This run uses the ASAP7 PDK with modified .lib files. The gates' delay, capacitance and power values were changed, so the results differ from those of the original ASAP7. The other PDK files (.lef, .gds, wire RC) are unchanged.

==> src/rtl/mdu.sv <==
// rtl/mdu.sv - iterative 32-iteration multiply/divide unit with HI/LO registers
//
// Ports:
//   clk            rising-edge clock
//   reset          asynchronous active-low reset
//   a, b           operands (rs, rt), captured when start is accepted
//   op             00 mult, 01 multu, 10 div, 11 divu
//   start          request, accepted only while idle
//   hi_we, lo_we   mthi / mtlo write strobes, wdata is the write value
//   busy           an operation is in flight (combinational from state)
//   done           one-cycle pulse, HI/LO hold the new result
//   hi, lo         HI/LO result registers
//
// Build option: define MDU_DIV_EN to compile in the divider datapath.
// Without it, div/divu requests are ignored entirely.

module mdu #(
  parameter int XLEN = 32
) (
  input  logic            clk,
  input  logic            reset,
  input  logic [XLEN-1:0] a,
  input  logic [XLEN-1:0] b,
  input  logic [1:0]      op,
  input  logic            start,
  input  logic            hi_we,
  input  logic            lo_we,
  input  logic [XLEN-1:0] wdata,
  output logic            busy,
  output logic            done,
  output logic [XLEN-1:0] hi,
  output logic [XLEN-1:0] lo
);

  typedef enum logic [1:0] {S_IDLE, S_RUN, S_FIX} state_t;

  state_t      state_q;
  logic [4:0]  cnt_q;
  logic [63:0] acc_q;      // {partial product / remainder, multiplier / dividend-quotient}
  logic [31:0] opnd_q;     // multiplicand or divisor
  logic        res_neg_q;  // negate product / quotient at FIX
  logic        rem_neg_q;  // negate remainder at FIX
  logic [31:0] hi_q, lo_q;
  logic        done_q;

  logic        accept;
  logic        is_signed;
  logic [31:0] abs_a, abs_b;
  logic [63:0] acc_d;
  logic [31:0] fix_hi_d, fix_lo_d;

  // Multiply step: conditional add into the upper half, then shift right.
  logic [32:0] mul_sum;
  logic [63:0] mul_step;

  assign is_signed = ~op[0];
  assign abs_a     = (is_signed && a[31]) ? (~a + 32'd1) : a;
  assign abs_b     = (is_signed && b[31]) ? (~b + 32'd1) : b;

  assign mul_sum   = {1'b0, acc_q[63:32]} + (acc_q[0] ? {1'b0, opnd_q} : 33'd0);
  assign mul_step  = {mul_sum, acc_q[31:1]};

`ifdef MDU_DIV_EN
  logic        is_div_q;
  logic        div_zero_q;
  logic [32:0] div_shift;
  logic [32:0] div_trial;
  logic [63:0] div_step;

  assign accept = start && (state_q == S_IDLE);

  // Restoring divide: shift the next dividend bit into the 33-bit partial
  // remainder and keep the trial difference only if it did not go negative.
  assign div_shift = acc_q[63:31];
  assign div_trial = div_shift - {1'b0, opnd_q};
  assign div_step  = div_trial[32] ? {div_shift[31:0], acc_q[30:0], 1'b0}
                                   : {div_trial[31:0], acc_q[30:0], 1'b1};
  assign acc_d     = is_div_q ? div_step : mul_step;
`else
  assign accept = start && (state_q == S_IDLE) && !op[1];
  assign acc_d  = mul_step;
`endif

  always_comb begin
    fix_hi_d = res_neg_q ? (~acc_q[63:32] + {31'd0, (acc_q[31:0] == 32'd0)}) : acc_q[63:32];
    fix_lo_d = res_neg_q ? (~acc_q[31:0] + 32'd1) : acc_q[31:0];
`ifdef MDU_DIV_EN
    if (is_div_q) begin
      if (div_zero_q) begin
        // opnd_q was loaded with |a| for a zero divisor, so this restores a.
        fix_hi_d = rem_neg_q ? (~opnd_q + 32'd1) : opnd_q;
        fix_lo_d = 32'hFFFF_FFFF;
      end else begin
        fix_hi_d = rem_neg_q ? (~acc_q[63:32] + 32'd1) : acc_q[63:32];
        fix_lo_d = res_neg_q ? (~acc_q[31:0] + 32'd1) : acc_q[31:0];
      end
    end
`endif
  end

  always_ff @(posedge clk or negedge reset) begin
    if (!reset) begin
      state_q    <= S_IDLE;
      cnt_q      <= 5'd0;
      acc_q      <= 64'd0;
      opnd_q     <= 32'd0;
      res_neg_q  <= 1'b0;
      rem_neg_q  <= 1'b0;
      hi_q       <= 32'd0;
      lo_q       <= 32'd0;
      done_q     <= 1'b0;
`ifdef MDU_DIV_EN
      is_div_q   <= 1'b0;
      div_zero_q <= 1'b0;
`endif
    end else begin
      done_q <= 1'b0;
      case (state_q)
        S_IDLE: begin
          if (accept) begin
            state_q   <= S_RUN;
            cnt_q     <= 5'd0;
            res_neg_q <= is_signed && (a[31] ^ b[31]);
            rem_neg_q <= is_signed && a[31];
            acc_q     <= {32'd0, abs_b};
            opnd_q    <= abs_a;
`ifdef MDU_DIV_EN
            is_div_q   <= op[1];
            div_zero_q <= op[1] && (b == 32'd0);
            if (op[1]) begin
              acc_q  <= {32'd0, abs_a};
              opnd_q <= (b == 32'd0) ? abs_a : abs_b;
            end
`endif
          end else if (!start) begin
            if (hi_we) hi_q <= wdata;
            if (lo_we) lo_q <= wdata;
          end
        end
        S_RUN: begin
          acc_q <= acc_d;
          cnt_q <= cnt_q + 5'd1;
          if (cnt_q == 5'd31) state_q <= S_FIX;
        end
        S_FIX: begin
          hi_q    <= fix_hi_d;
          lo_q    <= fix_lo_d;
          done_q  <= 1'b1;
          state_q <= S_IDLE;
        end
        default: state_q <= S_IDLE;
      endcase
    end
  end

  assign busy = (state_q != S_IDLE);
  assign done = done_q;
  assign hi   = hi_q;
  assign lo   = lo_q;

endmodule

==> config.mk <==
export PLATFORM = asap7
export DESIGN_NAME = mdu
export DESIGN_NICKNAME = d
export VERILOG_FILES = /design/src/rtl/mdu.sv
export SDC_FILE = /design/constraint.sdc
export NUM_CORES = 1
export LEC_CHECK = 0
export BUFFER_PORTS_ARGS = -buffer_cell BUFx2_ASAP7_75t_R
export CORE_MARGIN = 2
export CORE_UTILIZATION = 40
export CORNER = WC
export DETAILED_ROUTE_END_ITERATION = 8
export SYNTH_ARGS = -nofsm -noshare
export SYNTH_HDL_FRONTEND = slang
export SYNTH_SLANG_ARGS = --single-unit
export WC_NLDM_LIB_FILES = /design/modified/asap7sc7p5t_AO_RVT_SS_nldm_211120.lib /design/modified/asap7sc7p5t_INVBUF_RVT_SS_nldm_220122.lib /design/modified/asap7sc7p5t_OA_RVT_SS_nldm_211120.lib /design/modified/asap7sc7p5t_SIMPLE_RVT_SS_nldm_211120.lib /design/modified/asap7sc7p5t_SEQ_RVT_SS_nldm_220123.lib
==> constraint.sdc <==
# times in ps, capacitances in fF
create_clock -name clk -period 1390 [get_ports clk]
set_clock_uncertainty 10 [all_clocks]
set_input_delay 0 -clock clk [delete_from_list [all_inputs] [get_ports clk]]
set_output_delay 0 -clock clk [all_outputs]
set_load 1 [all_outputs]
==> asap7_excerpts/config.mk <==
# Excerpt of asap7/config.mk
# The design's config.mk overrides what is set with ?=.
export DONT_USE_CELLS          = *x1p*_ASAP7* *xp*_ASAP7*
export DONT_USE_CELLS          += SDF* ICG*
export IO_PLACER_H             ?= M4
export IO_PLACER_V             ?= M5
export MIN_ROUTING_LAYER       ?= M2
export MIN_CLK_ROUTING_LAYER   ?= M4
export MAX_ROUTING_LAYER       ?= M7
==> asap7_excerpts/tech.lef <==
# Excerpt of asap7/lef/asap7_tech_1x_201209.lef
LAYER M2
  TYPE ROUTING ;
  DIRECTION HORIZONTAL ;
  WIDTH 0.018 ;
  PITCH 0.045 0.036 ;
END M2
LAYER M3
  TYPE ROUTING ;
  DIRECTION VERTICAL ;
  PITCH 0.036 ;
  WIDTH 0.018 ;
END M3
LAYER M4
  TYPE ROUTING ;
  DIRECTION HORIZONTAL ;
  PITCH 0.048 ;
  WIDTH 0.024 ;
END M4
LAYER M5
  TYPE ROUTING ;
  DIRECTION VERTICAL ;
  PITCH 0.048 ;
  WIDTH 0.024 ;
END M5
LAYER M6
  TYPE ROUTING ;
  DIRECTION HORIZONTAL ;
  PITCH 0.064 ;
  WIDTH 0.032 ;
END M6
LAYER M7
  TYPE ROUTING ;
  DIRECTION VERTICAL ;
  PITCH 0.064 ;
  WIDTH 0.032 ;
  TYPE ROUTING ;
  DIRECTION VERTICAL ;
END M7
# Excerpt of asap7/lef/asap7sc7p5t_28_R_1x_220121a.lef
SITE asap7sc7p5t
  CLASS CORE ;
  SIZE 0.054 BY 0.270 ;
END asap7sc7p5t
==> asap7_excerpts/setRC.tcl <==
# Excerpt of asap7/setRC.tcl
# kohm/um and fF/um, for estimates until the routed wires are extracted.
set_layer_rc -layer M2 -resistance 4.62311E-02 -capacitance 1.84542E-01
set_layer_rc -layer M3 -resistance 3.63251E-02 -capacitance 1.53955E-01
set_layer_rc -layer M4 -resistance 2.03083E-02 -capacitance 1.89434E-01
set_layer_rc -layer M5 -resistance 1.93005E-02 -capacitance 1.71593E-01
set_layer_rc -layer M6 -resistance 1.18619E-02 -capacitance 1.76146E-01
set_layer_rc -layer M7 -resistance 1.25311E-02 -capacitance 1.47030E-01
set_wire_rc -signal -resistance 3.23151E-02 -capacitance 1.73323E-01
set_wire_rc -clock -resistance 5.13971E-02 -capacitance 1.44549E-01
==> asap7_excerpts/modified/cells.lib <==
/* Modified .lib (not the original ASAP7 values) */
/* An excerpt, not the whole library; the values are the modified ones that the flow read. It holds,
   for a selection of cell families, the type with the most total area after synthesis. It also
   covers part of the worst setup path after synthesis. Some of that path's arcs have their delay
   table, with only the index points near the path's slews and loads. Where several tables fit an
   arc's edges, the slowest sets its delay; tables that set no delay on this path are left out.
   Further tables are examples, with their first few index points only. All files have the units and
   conditions of the first. Everything else is left out. */
/* /design/modified/asap7sc7p5t_AO_RVT_SS_nldm_211120.lib (modified) */
library (asap7sc7p5t_AO_RVT_SS_nldm_211120) {
  delay_model : table_lookup;
  capacitive_load_unit (1,ff);
  leakage_power_unit : "1pW";
  time_unit : "1ps";
  voltage_unit : "1V";
  input_threshold_pct_fall : 50;
  input_threshold_pct_rise : 50;
  nom_voltage : 0.63;
  output_threshold_pct_fall : 50;
  output_threshold_pct_rise : 50;
  slew_lower_threshold_pct_fall : 10;
  slew_lower_threshold_pct_rise : 10;
  slew_upper_threshold_pct_fall : 90;
  slew_upper_threshold_pct_rise : 90;
  lu_table_template (delay_template_7x7_x1) {
    variable_1 : input_net_transition;
    variable_2 : total_output_net_capacitance;
  }
  cell (AO21x1_ASAP7_75t_R) {
    area : 0.08748;
    leakage_power () {
      value : 2600.78;
    }
    pin (Y) {
      direction : output;
      function : "(A1 * A2) + (B)";
    }
    pin (A1) {
      direction : input;
      capacitance : 0.41675;
    }
    pin (A2) {
      direction : input;
      capacitance : 0.427884;
    }
    pin (B) {
      direction : input;
      capacitance : 0.428604;
    }
  }
  cell (AO31x2_ASAP7_75t_R) {
    area : 0.23328;
    pin (Y) {
      direction : output;
      function : "(A1 * A2 * A3) + (B)";
      timing () {
        related_pin : "A1";
        timing_sense : positive_unate;
        timing_type : combinational;
        cell_fall (delay_template_7x7_x1) {
          index_1 ("20, 40, 80, 160");
          index_2 ("1.44, 2.88");
          values ( \
            "36.7745, 42.2185", \
            "41.9745, 47.4799", \
            "49.1515, 54.9673", \
            "58.4474, 64.6941" \
          );
        }
      }
    }
    pin (A1) {
      direction : input;
      capacitance : 0.830129;
    }
    pin (A2) {
      direction : input;
      capacitance : 0.771291;
    }
    pin (A3) {
      direction : input;
      capacitance : 0.763734;
    }
    pin (B) {
      direction : input;
      capacitance : 0.695968;
    }
  }
}
/* /design/modified/asap7sc7p5t_INVBUF_RVT_SS_nldm_220122.lib (modified) */
library (asap7sc7p5t_INVBUF_RVT_SS_nldm_211120) {
  lu_table_template (delay_template_7x7_x1) {
    variable_1 : input_net_transition;
    variable_2 : total_output_net_capacitance;
  }
  cell (BUFx2_ASAP7_75t_R) {
    area : 0.0729;
    leakage_power () {
      value : 4073.54;
    }
    pin (Y) {
      direction : output;
      function : "A";
    }
    pin (A) {
      direction : input;
      capacitance : 0.521695;
    }
  }
  cell (BUFx4f_ASAP7_75t_R) {
    area : 0.11664;
    pin (Y) {
      direction : output;
      function : "A";
      timing () {
        related_pin : "A";
        timing_sense : positive_unate;
        timing_type : combinational;
        cell_rise (delay_template_7x7_x1) {
          index_1 ("40, 80, 160, 320");
          index_2 ("2.88, 5.76, 11.52");
          values ( \
            "53.1664, 61.0285, 75.3875", \
            "67.4742, 75.5944, 90.1698", \
            "87.6249, 96.2009, 111.035", \
            "114.859, 124.373, 139.709" \
          );
        }
      }
    }
    pin (A) {
      direction : input;
      capacitance : 0.97707;
    }
  }
  cell (INVx1_ASAP7_75t_R) {
    area : 0.04374;
    leakage_power () {
      value : 1407.24;
    }
    pin (Y) {
      direction : output;
      function : "!A";
      timing () {
        related_pin : "A";
        timing_sense : negative_unate;
        timing_type : combinational;
        cell_rise (delay_template_7x7_x1) {
          index_1 ("5, 10, 20");
          index_2 ("0.72, 1.44, 2.88");
          values ( \
            "10.4328, 15.3545, 25.0726", \
            "12.2908, 17.2464, 26.9757", \
            "15.9705, 21.0302, 30.7814" \
          );
        }
      }
    }
    pin (A) {
      direction : input;
      capacitance : 0.654006;
    }
  }
}
/* /design/modified/asap7sc7p5t_OA_RVT_SS_nldm_211120.lib (modified) */
library (asap7sc7p5t_OA_RVT_SS_nldm_211120) {
  lu_table_template (delay_template_7x7_x1) {
    variable_1 : input_net_transition;
    variable_2 : total_output_net_capacitance;
  }
  power_lut_template (power_template_7x7_x1) {
    variable_1 : input_transition_time;
    variable_2 : total_output_net_capacitance;
  }
  cell (OA211x2_ASAP7_75t_R) {
    area : 0.11664;
    pin (Y) {
      direction : output;
      function : "(A1 * B * C) + (A2 * B * C)";
      timing () {
        related_pin : "A1";
        timing_sense : positive_unate;
        timing_type : combinational;
        cell_fall (delay_template_7x7_x1) {
          index_1 ("20, 40, 80");
          index_2 ("1.44, 2.88, 5.76");
          values ( \
            "53.2706, 59.4902, 69.3208", \
            "58.0238, 64.2483, 74.145", \
            "67.2851, 73.5693, 83.5183" \
          );
        }
      }
    }
    pin (A1) {
      direction : input;
      capacitance : 0.484194;
    }
    pin (A2) {
      direction : input;
      capacitance : 0.515101;
    }
    pin (B) {
      direction : input;
      capacitance : 0.390488;
    }
    pin (C) {
      direction : input;
      capacitance : 0.401417;
    }
  }
  cell (OA21x2_ASAP7_75t_R) {
    area : 0.10206;
    leakage_power () {
      value : 4741.79;
    }
    pin (Y) {
      direction : output;
      function : "(A1 * B) + (A2 * B)";
      internal_power () {
        related_pin : "B";
        when : "(!A1 * A2)";
        rise_power (power_template_7x7_x1) {
          index_1 ("5, 10");
          index_2 ("1.44, 2.88, 5.76");
          values ( \
            "0.0991109, 0.103465, 0.107521", \
            "0.0977242, 0.101925, 0.106051" \
          );
        }
      }
    }
    pin (A1) {
      direction : input;
      capacitance : 0.548915;
    }
    pin (A2) {
      direction : input;
      capacitance : 0.580929;
    }
    pin (B) {
      direction : input;
      capacitance : 0.568821;
    }
  }
}
/* /design/modified/asap7sc7p5t_SIMPLE_RVT_SS_nldm_211120.lib (modified) */
library (asap7sc7p5t_SIMPLE_RVT_SS_nldm_211120) {
  lu_table_template (delay_template_7x7_x1) {
    variable_1 : input_net_transition;
    variable_2 : total_output_net_capacitance;
  }
  power_lut_template (power_template_7x7_x1) {
    variable_1 : input_transition_time;
    variable_2 : total_output_net_capacitance;
  }
  cell (AND2x2_ASAP7_75t_R) {
    area : 0.08748;
    leakage_power () {
      value : 2574.64;
    }
    pin (Y) {
      direction : output;
      function : "(A * B)";
      timing () {
        related_pin : "A";
        timing_sense : positive_unate;
        timing_type : combinational;
        cell_rise (delay_template_7x7_x1) {
          index_1 ("5, 10, 20");
          index_2 ("1.44, 2.88");
          values ( \
            "42.2141, 50.6785", \
            "44.3414, 52.8016", \
            "48.2493, 56.6832" \
          );
        }
      }
    }
    pin (A) {
      direction : input;
      capacitance : 0.362472;
    }
    pin (B) {
      direction : input;
      capacitance : 0.397214;
    }
  }
  cell (FAx1_ASAP7_75t_R) {
    area : 0.20412;
    pin (CON) {
      direction : output;
      function : "(!A * !B) + (!A * !CI) + (!B * !CI)";
      timing () {
        related_pin : "CI";
        timing_sense : negative_unate;
        timing_type : combinational;
        when : "(!A * B)";
        cell_rise (delay_template_7x7_x1) {
          index_1 ("40, 80");
          index_2 ("2.88, 5.76, 11.52");
          values ( \
            "74.3525, 115.532, 197.809", \
            "88.2416, 129.814, 212.103" \
          );
        }
      }
    }
    pin (SN) {
      direction : output;
      function : "(A * B * !CI) + (A * !B * CI) + (!A * B * CI) + (!A * !B * !CI)";
    }
    pin (A) {
      direction : input;
      capacitance : 1.56372;
    }
    pin (B) {
      direction : input;
      capacitance : 1.71099;
    }
    pin (CI) {
      direction : input;
      capacitance : 1.29837;
    }
  }
  cell (MAJx2_ASAP7_75t_R) {
    area : 0.13122;
    leakage_power () {
      value : 5973.24;
    }
    pin (Y) {
      direction : output;
      function : "(A * B) + (A * C) + (B * C)";
    }
    pin (A) {
      direction : input;
      capacitance : 0.516968;
    }
    pin (B) {
      direction : input;
      capacitance : 0.972994;
    }
    pin (C) {
      direction : input;
      capacitance : 0.820838;
    }
  }
  cell (NAND2x1_ASAP7_75t_R) {
    area : 0.08748;
    leakage_power () {
      value : 1795.02;
    }
    pin (Y) {
      direction : output;
      function : "(!A) + (!B)";
      timing () {
        related_pin : "A";
        timing_sense : negative_unate;
        timing_type : combinational;
        cell_rise (delay_template_7x7_x1) {
          index_1 ("5, 10");
          index_2 ("0.72, 1.44");
          values ( \
            "17.3606, 22.8654", \
            "19.2676, 24.8196" \
          );
        }
      }
    }
    pin (A) {
      direction : input;
      capacitance : 0.749168;
    }
    pin (B) {
      direction : input;
      capacitance : 0.7488;
    }
  }
  cell (NOR2x1_ASAP7_75t_R) {
    area : 0.08748;
    leakage_power () {
      value : 3083.77;
    }
    pin (Y) {
      direction : output;
      function : "(!A * !B)";
      timing () {
        related_pin : "A";
        timing_sense : negative_unate;
        timing_type : combinational;
        cell_fall (delay_template_7x7_x1) {
          index_1 ("40, 80, 160, 320");
          index_2 ("0.72, 1.44");
          values ( \
            "35.4881, 42.5174", \
            "48.8734, 58.321", \
            "67.9776, 81.013", \
            "95.9517, 113.58" \
          );
        }
      }
    }
    pin (A) {
      direction : input;
      capacitance : 0.996617;
    }
    pin (B) {
      direction : input;
      capacitance : 1.01299;
    }
  }
  cell (OR3x1_ASAP7_75t_R) {
    area : 0.08748;
    leakage_power () {
      value : 1694.45;
    }
    pin (Y) {
      direction : output;
      function : "(A) + (B) + (C)";
      timing () {
        related_pin : "B";
        timing_sense : positive_unate;
        timing_type : combinational;
        cell_fall (delay_template_7x7_x1) {
          index_1 ("10, 20, 40, 80");
          index_2 ("2.88, 5.76, 11.52");
          values ( \
            "59.7972, 75.7658, 105.234", \
            "61.9728, 77.9463, 107.419", \
            "66.4313, 82.4215, 111.879", \
            "74.7156, 90.8378, 120.387" \
          );
        }
      }
    }
    pin (A) {
      direction : input;
      capacitance : 0.58213;
    }
    pin (B) {
      direction : input;
      capacitance : 0.541557;
    }
    pin (C) {
      direction : input;
      capacitance : 0.542109;
    }
  }
  cell (TIEHIx1_ASAP7_75t_R) {
    area : 0.04374;
    leakage_power () {
      value : 1.74921;
    }
    pin (H) {
      direction : output;
      function : "1";
    }
  }
  cell (XNOR2x2_ASAP7_75t_R) {
    area : 0.16038;
    leakage_power () {
      value : 5182.34;
    }
    pin (Y) {
      direction : output;
      function : "(A * B) + (!A * !B)";
      internal_power () {
        related_pin : "B";
        when : "!A";
        rise_power (power_template_7x7_x1) {
          index_1 ("5, 10, 20");
          index_2 ("1.44, 2.88");
          values ( \
            "0.375747, 0.381107", \
            "0.372308, 0.377556", \
            "0.368917, 0.374195" \
          );
        }
      }
    }
    pin (A) {
      direction : input;
      capacitance : 1.01948;
    }
    pin (B) {
      direction : input;
      capacitance : 0.970434;
    }
  }
  cell (XOR2x2_ASAP7_75t_R) {
    area : 0.16038;
    pin (Y) {
      direction : output;
      function : "(A * !B) + (!A * B)";
      timing () {
        related_pin : "B";
        timing_sense : negative_unate;
        timing_type : combinational;
        when : "A";
        cell_rise (delay_template_7x7_x1) {
          index_1 ("20, 40");
          index_2 ("1.44, 2.88");
          values ( \
            "91.6617, 101.953", \
            "103.085, 113.348" \
          );
        }
      }
    }
    pin (A) {
      direction : input;
      capacitance : 0.957398;
    }
    pin (B) {
      direction : input;
      capacitance : 1.01831;
    }
  }
}
/* /design/modified/asap7sc7p5t_SEQ_RVT_SS_nldm_220123.lib (modified) */
library (asap7sc7p5t_SEQ_RVT_SS_nldm_220123) {
  lu_table_template (delay_template_7x7) {
    variable_1 : input_net_transition;
    variable_2 : total_output_net_capacitance;
  }
  power_lut_template (passive_power_template_7x1) {
    variable_1 : input_transition_time;
  }
  cell (DFFASRHQNx1_ASAP7_75t_R) {
    area : 0.37908;
    leakage_power () {
      value : 7728.47;
    }
    pin (QN) {
      direction : output;
      function : "IQN";
      timing () {
        related_pin : "CLK";
        timing_sense : non_unate;
        timing_type : rising_edge;
        cell_rise (delay_template_7x7) {
          index_1 ("5, 10, 20");
          index_2 ("1.44, 2.88");
          values ( \
            "154.553, 179.495", \
            "157.987, 182.923", \
            "164.881, 189.819" \
          );
        }
      }
    }
    pin (CLK) {
      direction : input;
      capacitance : 0.438322;
      internal_power () {
        when : "(!D * !RESETN * !SETN * !QN)";
        rise_power (passive_power_template_7x1) {
          index_1 ("5, 10, 20");
          values ( \
            "0.163446, 0.162236, 0.160319" \
          );
        }
      }
    }
    pin (D) {
      direction : input;
      capacitance : 0.533089;
    }
    pin (RESETN) {
      direction : input;
      capacitance : 0.711065;
    }
    pin (SETN) {
      direction : input;
      capacitance : 1.03667;
    }
    ff (IQN,IQNN) {
      clear : "!SETN";
      clocked_on : "CLK";
      next_state : "!D";
      preset : "!RESETN";
    }
  }
}
# results with the modified .lib
Yosys cells after proc, flatten, opt, wreduce, memory -nomap -nowiden
Index checks and enable logic that the tools add are counted.

word-level totals
  register bits after elaboration = 169
  bits in latches = 0
  RAM bits = 0
  ROM bits = 0
  bits of input ports = 103
  output and inout bits = 66
  logic and storage cells = 66
  memories kept = 0

operators by class
  add/subtract/negate cells = 6
  $mul = 0
  div/mod/pow operators = 0
  order comparisons = 0
  equality and inequality tests = 9
  shifts and indexed selects = 0
  mux-type cells = 21
  bitwise gates (word level) = 6
  reduce and logical (&&, ||, !) cells = 16

operators by type and width
  kind                                                             count
  32-bit 2-to-1 mux                                                11
  32-bit NOT                                                       4
  32-bit one-hot mux with 2 select lines                           2
  64-bit one-hot mux with 2 select lines                           1
  32-bit by 1-bit adder with 32-bit output, second input constant  3
  64-bit 2-to-1 mux                                                1
  32-bit by 32-bit adder with 33-bit output                        1
  32-bit by 1-bit adder with 32-bit output                         1
  32-bit zero test                                                 1
  2-bit != test, second input constant                             6
  5-bit one-hot mux with 2 select lines                            1
  4-bit AND reduction                                              2
  2-bit AND reduction                                              3
  2-bit nonzero test                                               3
  5-bit by 1-bit adder with 5-bit output, second input constant    1
  5-bit == test, second input constant                             1
  1-bit logical AND                                                5
  5-bit 2-to-1 mux                                                 1
  2-bit 2-to-1 mux                                                 2
  2-bit one-hot mux with 2 select lines                            1
  2-bit by 1-bit == test with 1-bit output, second input constant  1
  2-bit == test, second input constant                             1
  2-bit zero test                                                  1
  1-bit zero test                                                  1
  3 further kinds                                                  3

Longest topological paths before layout
  word-level depth = 5
  gate-level depth with buffers = 17
  gate-level depth less buffers = 11

Worst setup path before layout
No wires, ideal clock.

  kind = reg-to-reg
  start = reg acc_q[0]
  end = reg acc_q[51]
  library setup time = 64.6 ps
  arrival time = 1199.2 ps
  data required time = 1315.4 ps
  setup slack = 116.2 ps
  cell stages (with the launch flop) = 17
  path buffers = 6
  clock period less this slack = 1273.8 ps
  cell sequence = DFFASRHQNx1 > BUFx4f > BUFx4f > BUFx3 > BUFx3 > BUFx2 > NOR2x1 > FAx1 > AO21x1 > AOI221x1 > OA211x2 > OR3x1 > AO31x2 > AO21x1 > XOR2x2 > AO32x1 > BUFx2

between the ends
  longest elaborated chain between the ends = 3

ends and longest elaborated chain
  element                                    RTL line  RTL
  start: declaration                         39        logic [63:0] acc_q;
  start signal: assignment                   125       acc_q <= {32'd0, abs_b};
  32-bit 2-to-1 mux                          60        assign mul_sum = {1'b0, acc_q[63:32]} + (acc_q[0] ? {1'b0, opnd_q} : 33'd0);
  32-bit by 32-bit adder with 33-bit output  60
  64-bit one-hot mux with 2 select lines     118       case (state_q)

Every way passes these cells.
A chain may end at the register's enable or synchronous reset.

Worst setup path after layout
  start = reg acc_q[0]
  end = reg acc_q[60]

Same word-level chain as after synthesis.

The excerpt's cells in the synthesized netlist
cells by type
  cell type                      count  area of all instances (µm²)
  DFFASRHQNx1                    169    64.065
  XNOR2x2                        120    19.246
  OA21x2                         112    11.431
  AO21x1                         123    10.760
  BUFx2                          114    8.311
  NAND2x1                        80     6.998
  AND2x2                         76     6.648
  OA211x2                        57     6.648
  OR3x1                          74     6.474
  INVx1                          133    5.817
  XOR2x2                         35     5.613
  NOR2x1                         44     3.849
  MAJx2                          9      1.181
  AO31x2                         5      1.166
  BUFx4f                         5      0.583
  FAx1                           1      0.204
  TIEHIx1                        1      0.044
  types not in the excerpt (33)  421    50.301
  all cells                      1579   209.340

Cell delays on the worst setup path before layout
No wires, ideal clock.

launch
  kind = reg-to-reg
  clock arrival at the launching flip-flop = 0.0 ps

arcs
  cell type    pins     edge in and out  slew at the input (ps)  fanout  load (fF)  arc delay (ps)
  DFFASRHQNx1  CLK->QN  rise->rise       0.0                     4       2.86       175.6
  BUFx4f       A->Y     rise->rise       114.4                   10      8.08       90.4
  BUFx4f       A->Y     rise->rise       55.9                    10      7.81       72.0
  BUFx3        A->Y     rise->rise       51.7                    10      8.29       79.2
  BUFx3        A->Y     rise->rise       68.7                    10      6.36       79.2
  BUFx2        A->Y     rise->rise       56.2                    10      6.73       88.6
  NOR2x1       A->Y     rise->fall       80.5                    1       1.30       56.6
  FAx1         CI->CON  fall->rise       62.7                    5       3.13       85.9
  AO21x1       A2->Y    rise->rise       137.3                   1       0.66       59.1
  AOI221x1     C->Y     rise->fall       24.1                    2       0.99       27.3
  OA211x2      A1->Y    fall->fall       69.1                    2       1.06       63.1
  OR3x1        B->Y     fall->fall       23.0                    6       2.88       62.6
  AO31x2       A1->Y    fall->fall       41.0                    3       1.65       43.0
  AO21x1       A1->Y    fall->fall       18.3                    2       1.44       45.3
  XOR2x2       B->Y     fall->rise       26.6                    1       0.35       87.6
  AO32x1       A3->Y    rise->rise       21.9                    1       0.52       42.2
  BUFx2        A->Y     rise->rise       23.3                    1       0.53       41.6

end of the path
  arrival time = 1199.1 ps
  data required time = 1315.4 ps
  setup slack = 116.2 ps

# results with the modified .lib
==> results.cfg <==
[sta]
fin_crit_sh_pct = 81.9
whs_ps = 2.37
timing.final.crit_period_ps = 1138
max_slew_margin_pct = 9.95
fin_ws_ps = 252
tightest_slew_ps = 288
drv_slew = 0
max_freq_ghz = 0.879
rsz0062_at_grt = no
finalHoldViolCount = 0
final-setup-viol-count = 0
setup_tns_ps = 0

[logic_synthesis]
ys_async_sr_fraction_pct = 100
yosysUniqueCellTypes = 50
synthTopCellsByArea = DFFASRHQNx1 (31%), XNOR2x2 (9.2%), OA21x2 (5.5%)
ys.flop_type = DFFASRHQNx1
yosys_warnings = 1
netlist.top_cell.by_area = DFFASRHQNx1
yosysSeqAreaShare_pct = 30.6
netlist.area_leader.share_pct = 30.6
avgSynthCellArea_um2 = 0.133
ys_ff_latch = 169
synth_area_um2 = 209
syn_inst = 1579

[worst_hold_path]
min_path_cells = 6
hold_class = in2reg

[power]
combPwrFrac_pct = 65.8
p_int_w = 0.000557
power.share.clock_pct = 11.3
sequentialPowerShare_pct = 22.9
swShare_pct = 43.2
p_leak_nw = 5000
vdd.ir_drop.worst_uv = 1140
p_sw_w = 0.000426
power.density_mw_per_mm2 = 3750

[setup_path]
path_buf_inv = 2
arrival_ps = 1242
worstSetupStartpointType = register
cp_num_cells = 10
r2r.worst_path.cells = 10
critical_path_class = reg2reg
crit_fanout = 62
worstSetupStartpoint = acc_q[0]
setup.worst_path.end_class = register
path_delay_family = simple AND/OR/NAND/NOR gates
critical_path_required_ps = 1495
r2r_end = acc_q[60]
cpPeakStageDelay_ps = 226
rr_startpoint = acc_q[0]
crit_end = acc_q[60]
crit_slowest_cell = DFFASRHQNx1
path_cells = BUFx6f > BUFx10 > NOR2x1 > XNOR2x2 > AND4x1 > AND2x2 > AND3x1 > AO211x2 > XNOR2x1 > OAI22x1
ff2ff_setup_slack_ps = 252

[grt]
grt_pass1_vias = 15800
track_usage_pct = 9.36
grt_start_max_net_pins = 65
grt_pass1_wl_um = 8720
overflow = 0

[placed_design]
numPortBuffers = 168
hpwl_um = 4240
preCtsSetupSlack_ps = 309
gp_congestion = 0.615

[clock_network]
clk_pin_slew_ps = 34
clk_latency_ps = 190
cts_tree = done
numCtsBuffers = 17
htreeDepth = 4
cts_sinks = 169
clockBufferDepth = 2
clockRootBuffer = BUFx8
postCtsSetupBuffers = 0

[floorplan]
initial_utilization_pct = 40.5
chipHeight_um = 26.9
pin_count = 169
die_w_um = 26.9
design.die.area_um2 = 722
core_um2 = 517
num_rows = 84

[route]
drt_drc_violations_left = 0
dr.pass1.iters = 4
wl_m3_um = 2720
dr.first_iter.drc_count = 502
vias_per_cell = 7.36
wl_per_cell_um = 2.37
wl_um = 5770
drtAntennaViolNets = 0
wl_m4_um = 543
wl_m2_um = 2330
via_count = 17900

[layout]
area_growth_pct = 26.0
layout_common_cells = BUFx2 (623), DFFASRHQNx1 (169), TIEHIx1 (169)
nets = 2361
drive_gt1_share_pct = 50.6
finalCoreUtilization_pct = 51.0
diodes = 0
layout_commonest_cell = BUFx2
nFillCells = 2714

[run]
cap_viol_max_count = 0

[run_status]
status = complete, no violations
## timing repair
item                                    in CTS  in global routing
hold buffers                               404                 19
hold endpoints to repair                   249                 12
endpoints found under the setup margin       0                  0
## per-layer routing
metal | vias up | GRT usage, % | share of wire [%]
M1 | 6703 | - | -
M2 | 9934 | 23.4 | 40
M3 | 1171 | 18.1 | 47
M4 | 140 | 1.61 | 9.4
M5 | 0 | 2.47 | 3.2
M6 | 0 | 0 | 0
M7 | - | 0 | 0
## synth_stat cells (all sizes together) (56+ instances only)
cell type	n
NAND2	80
AND3	56
DFFASRHQN	169
AND2	76
OAI21	58
XNOR2	122
AO21	126
OA21	112
OR3	74
INV	133
OA211	57
BUF	144
## registers in the layout, summed over array words and instances (netlist names)
register	cells
lo	32
res_neg_q	1
hi	32
done	1
opnd_q	32
cnt_q	5
acc_q	64
state_q	2
## how the worst min path moves through the flow
| stage | slack [ps] | from | end |
|---|---|---|---|
| after floorplan | -62 | reset | acc_q[0] |
| after global placement | 13 | reset | hi[22] |
| after detailed placement | 11 | reset | hi[22] |
| after CTS | -88 | b[19] | acc_q[19] |
| after global routing | 0.4 | a[25] | opnd_q[25] |
| final | 2 | a[19] | opnd_q[19] |
## per-stage QoR
stage | instances | cell area [µm²] | total power, W
4_1_cts | 2419 | 262 | 0.000982
6_report | 2438 | 264 | 0.000988
3_3_place_gp | 1983 | 225 | 0.000833
3_5_place_dp | 1983 | 225 | 0.000837
2_1_floorplan | 1747 | 217 | 0.000758
5_1_grt | 2438 | 264 | 0.00103
## tightest hold or removal path: cells and delay by family
| kind | cells | cell delay (ps) |
|---|---|---|
| AOI/OAI and AO/OA | 1 | 20 |
| and+or+nand+nor | 1 | 67 |
| buffers and inverters | 4 | 160 |
## logic make-up after synthesis
family / Yosys count / synth area share, %
flops: 169 / 30.6
other cells: 1 / 0.0209
compound gates: 506 / 27.6
buf+inv: 277 / 8.62
simple gates: 457 / 20.3
xor+xnor: 159 / 12.2
fa+ha+maj: 10 / 0.662
## area by class of cell
cell class | instances | area (µm²) | share of cell area, %
Multi-Input combinational cell | 1132 | 127 | 48.2
Sequential cell | 169 | 64.1 | 24.3
Timing Repair Buffer | 635 | 47.1 | 17.8
Tie cell | 169 | 7.39 | 2.80
Clock buffer | 23 | 6.52 | 2.47
Inverter | 133 | 5.83 | 2.21
Tap cell | 168 | 4.90 | 1.86
Clock inverter | 9 | 0.787 | 0.299
## power by group through the flow
stage | Sequential (W) | Combinational (W) | Clock (W)
5_1_grt | 0.000231 | 0.000681 | 0.000117
6_report | 0.000226 | 0.000650 | 0.000111
4_1_cts | 0.000225 | 0.000643 | 0.000113
2_1_floorplan | 0.000203 | 0.000555 | 0
3_5_place_dp | 0.000228 | 0.000609 | 0
3_3_place_gp | 0.000227 | 0.000606 | 0
No activity file was read; power rests on OpenSTA's default activity.
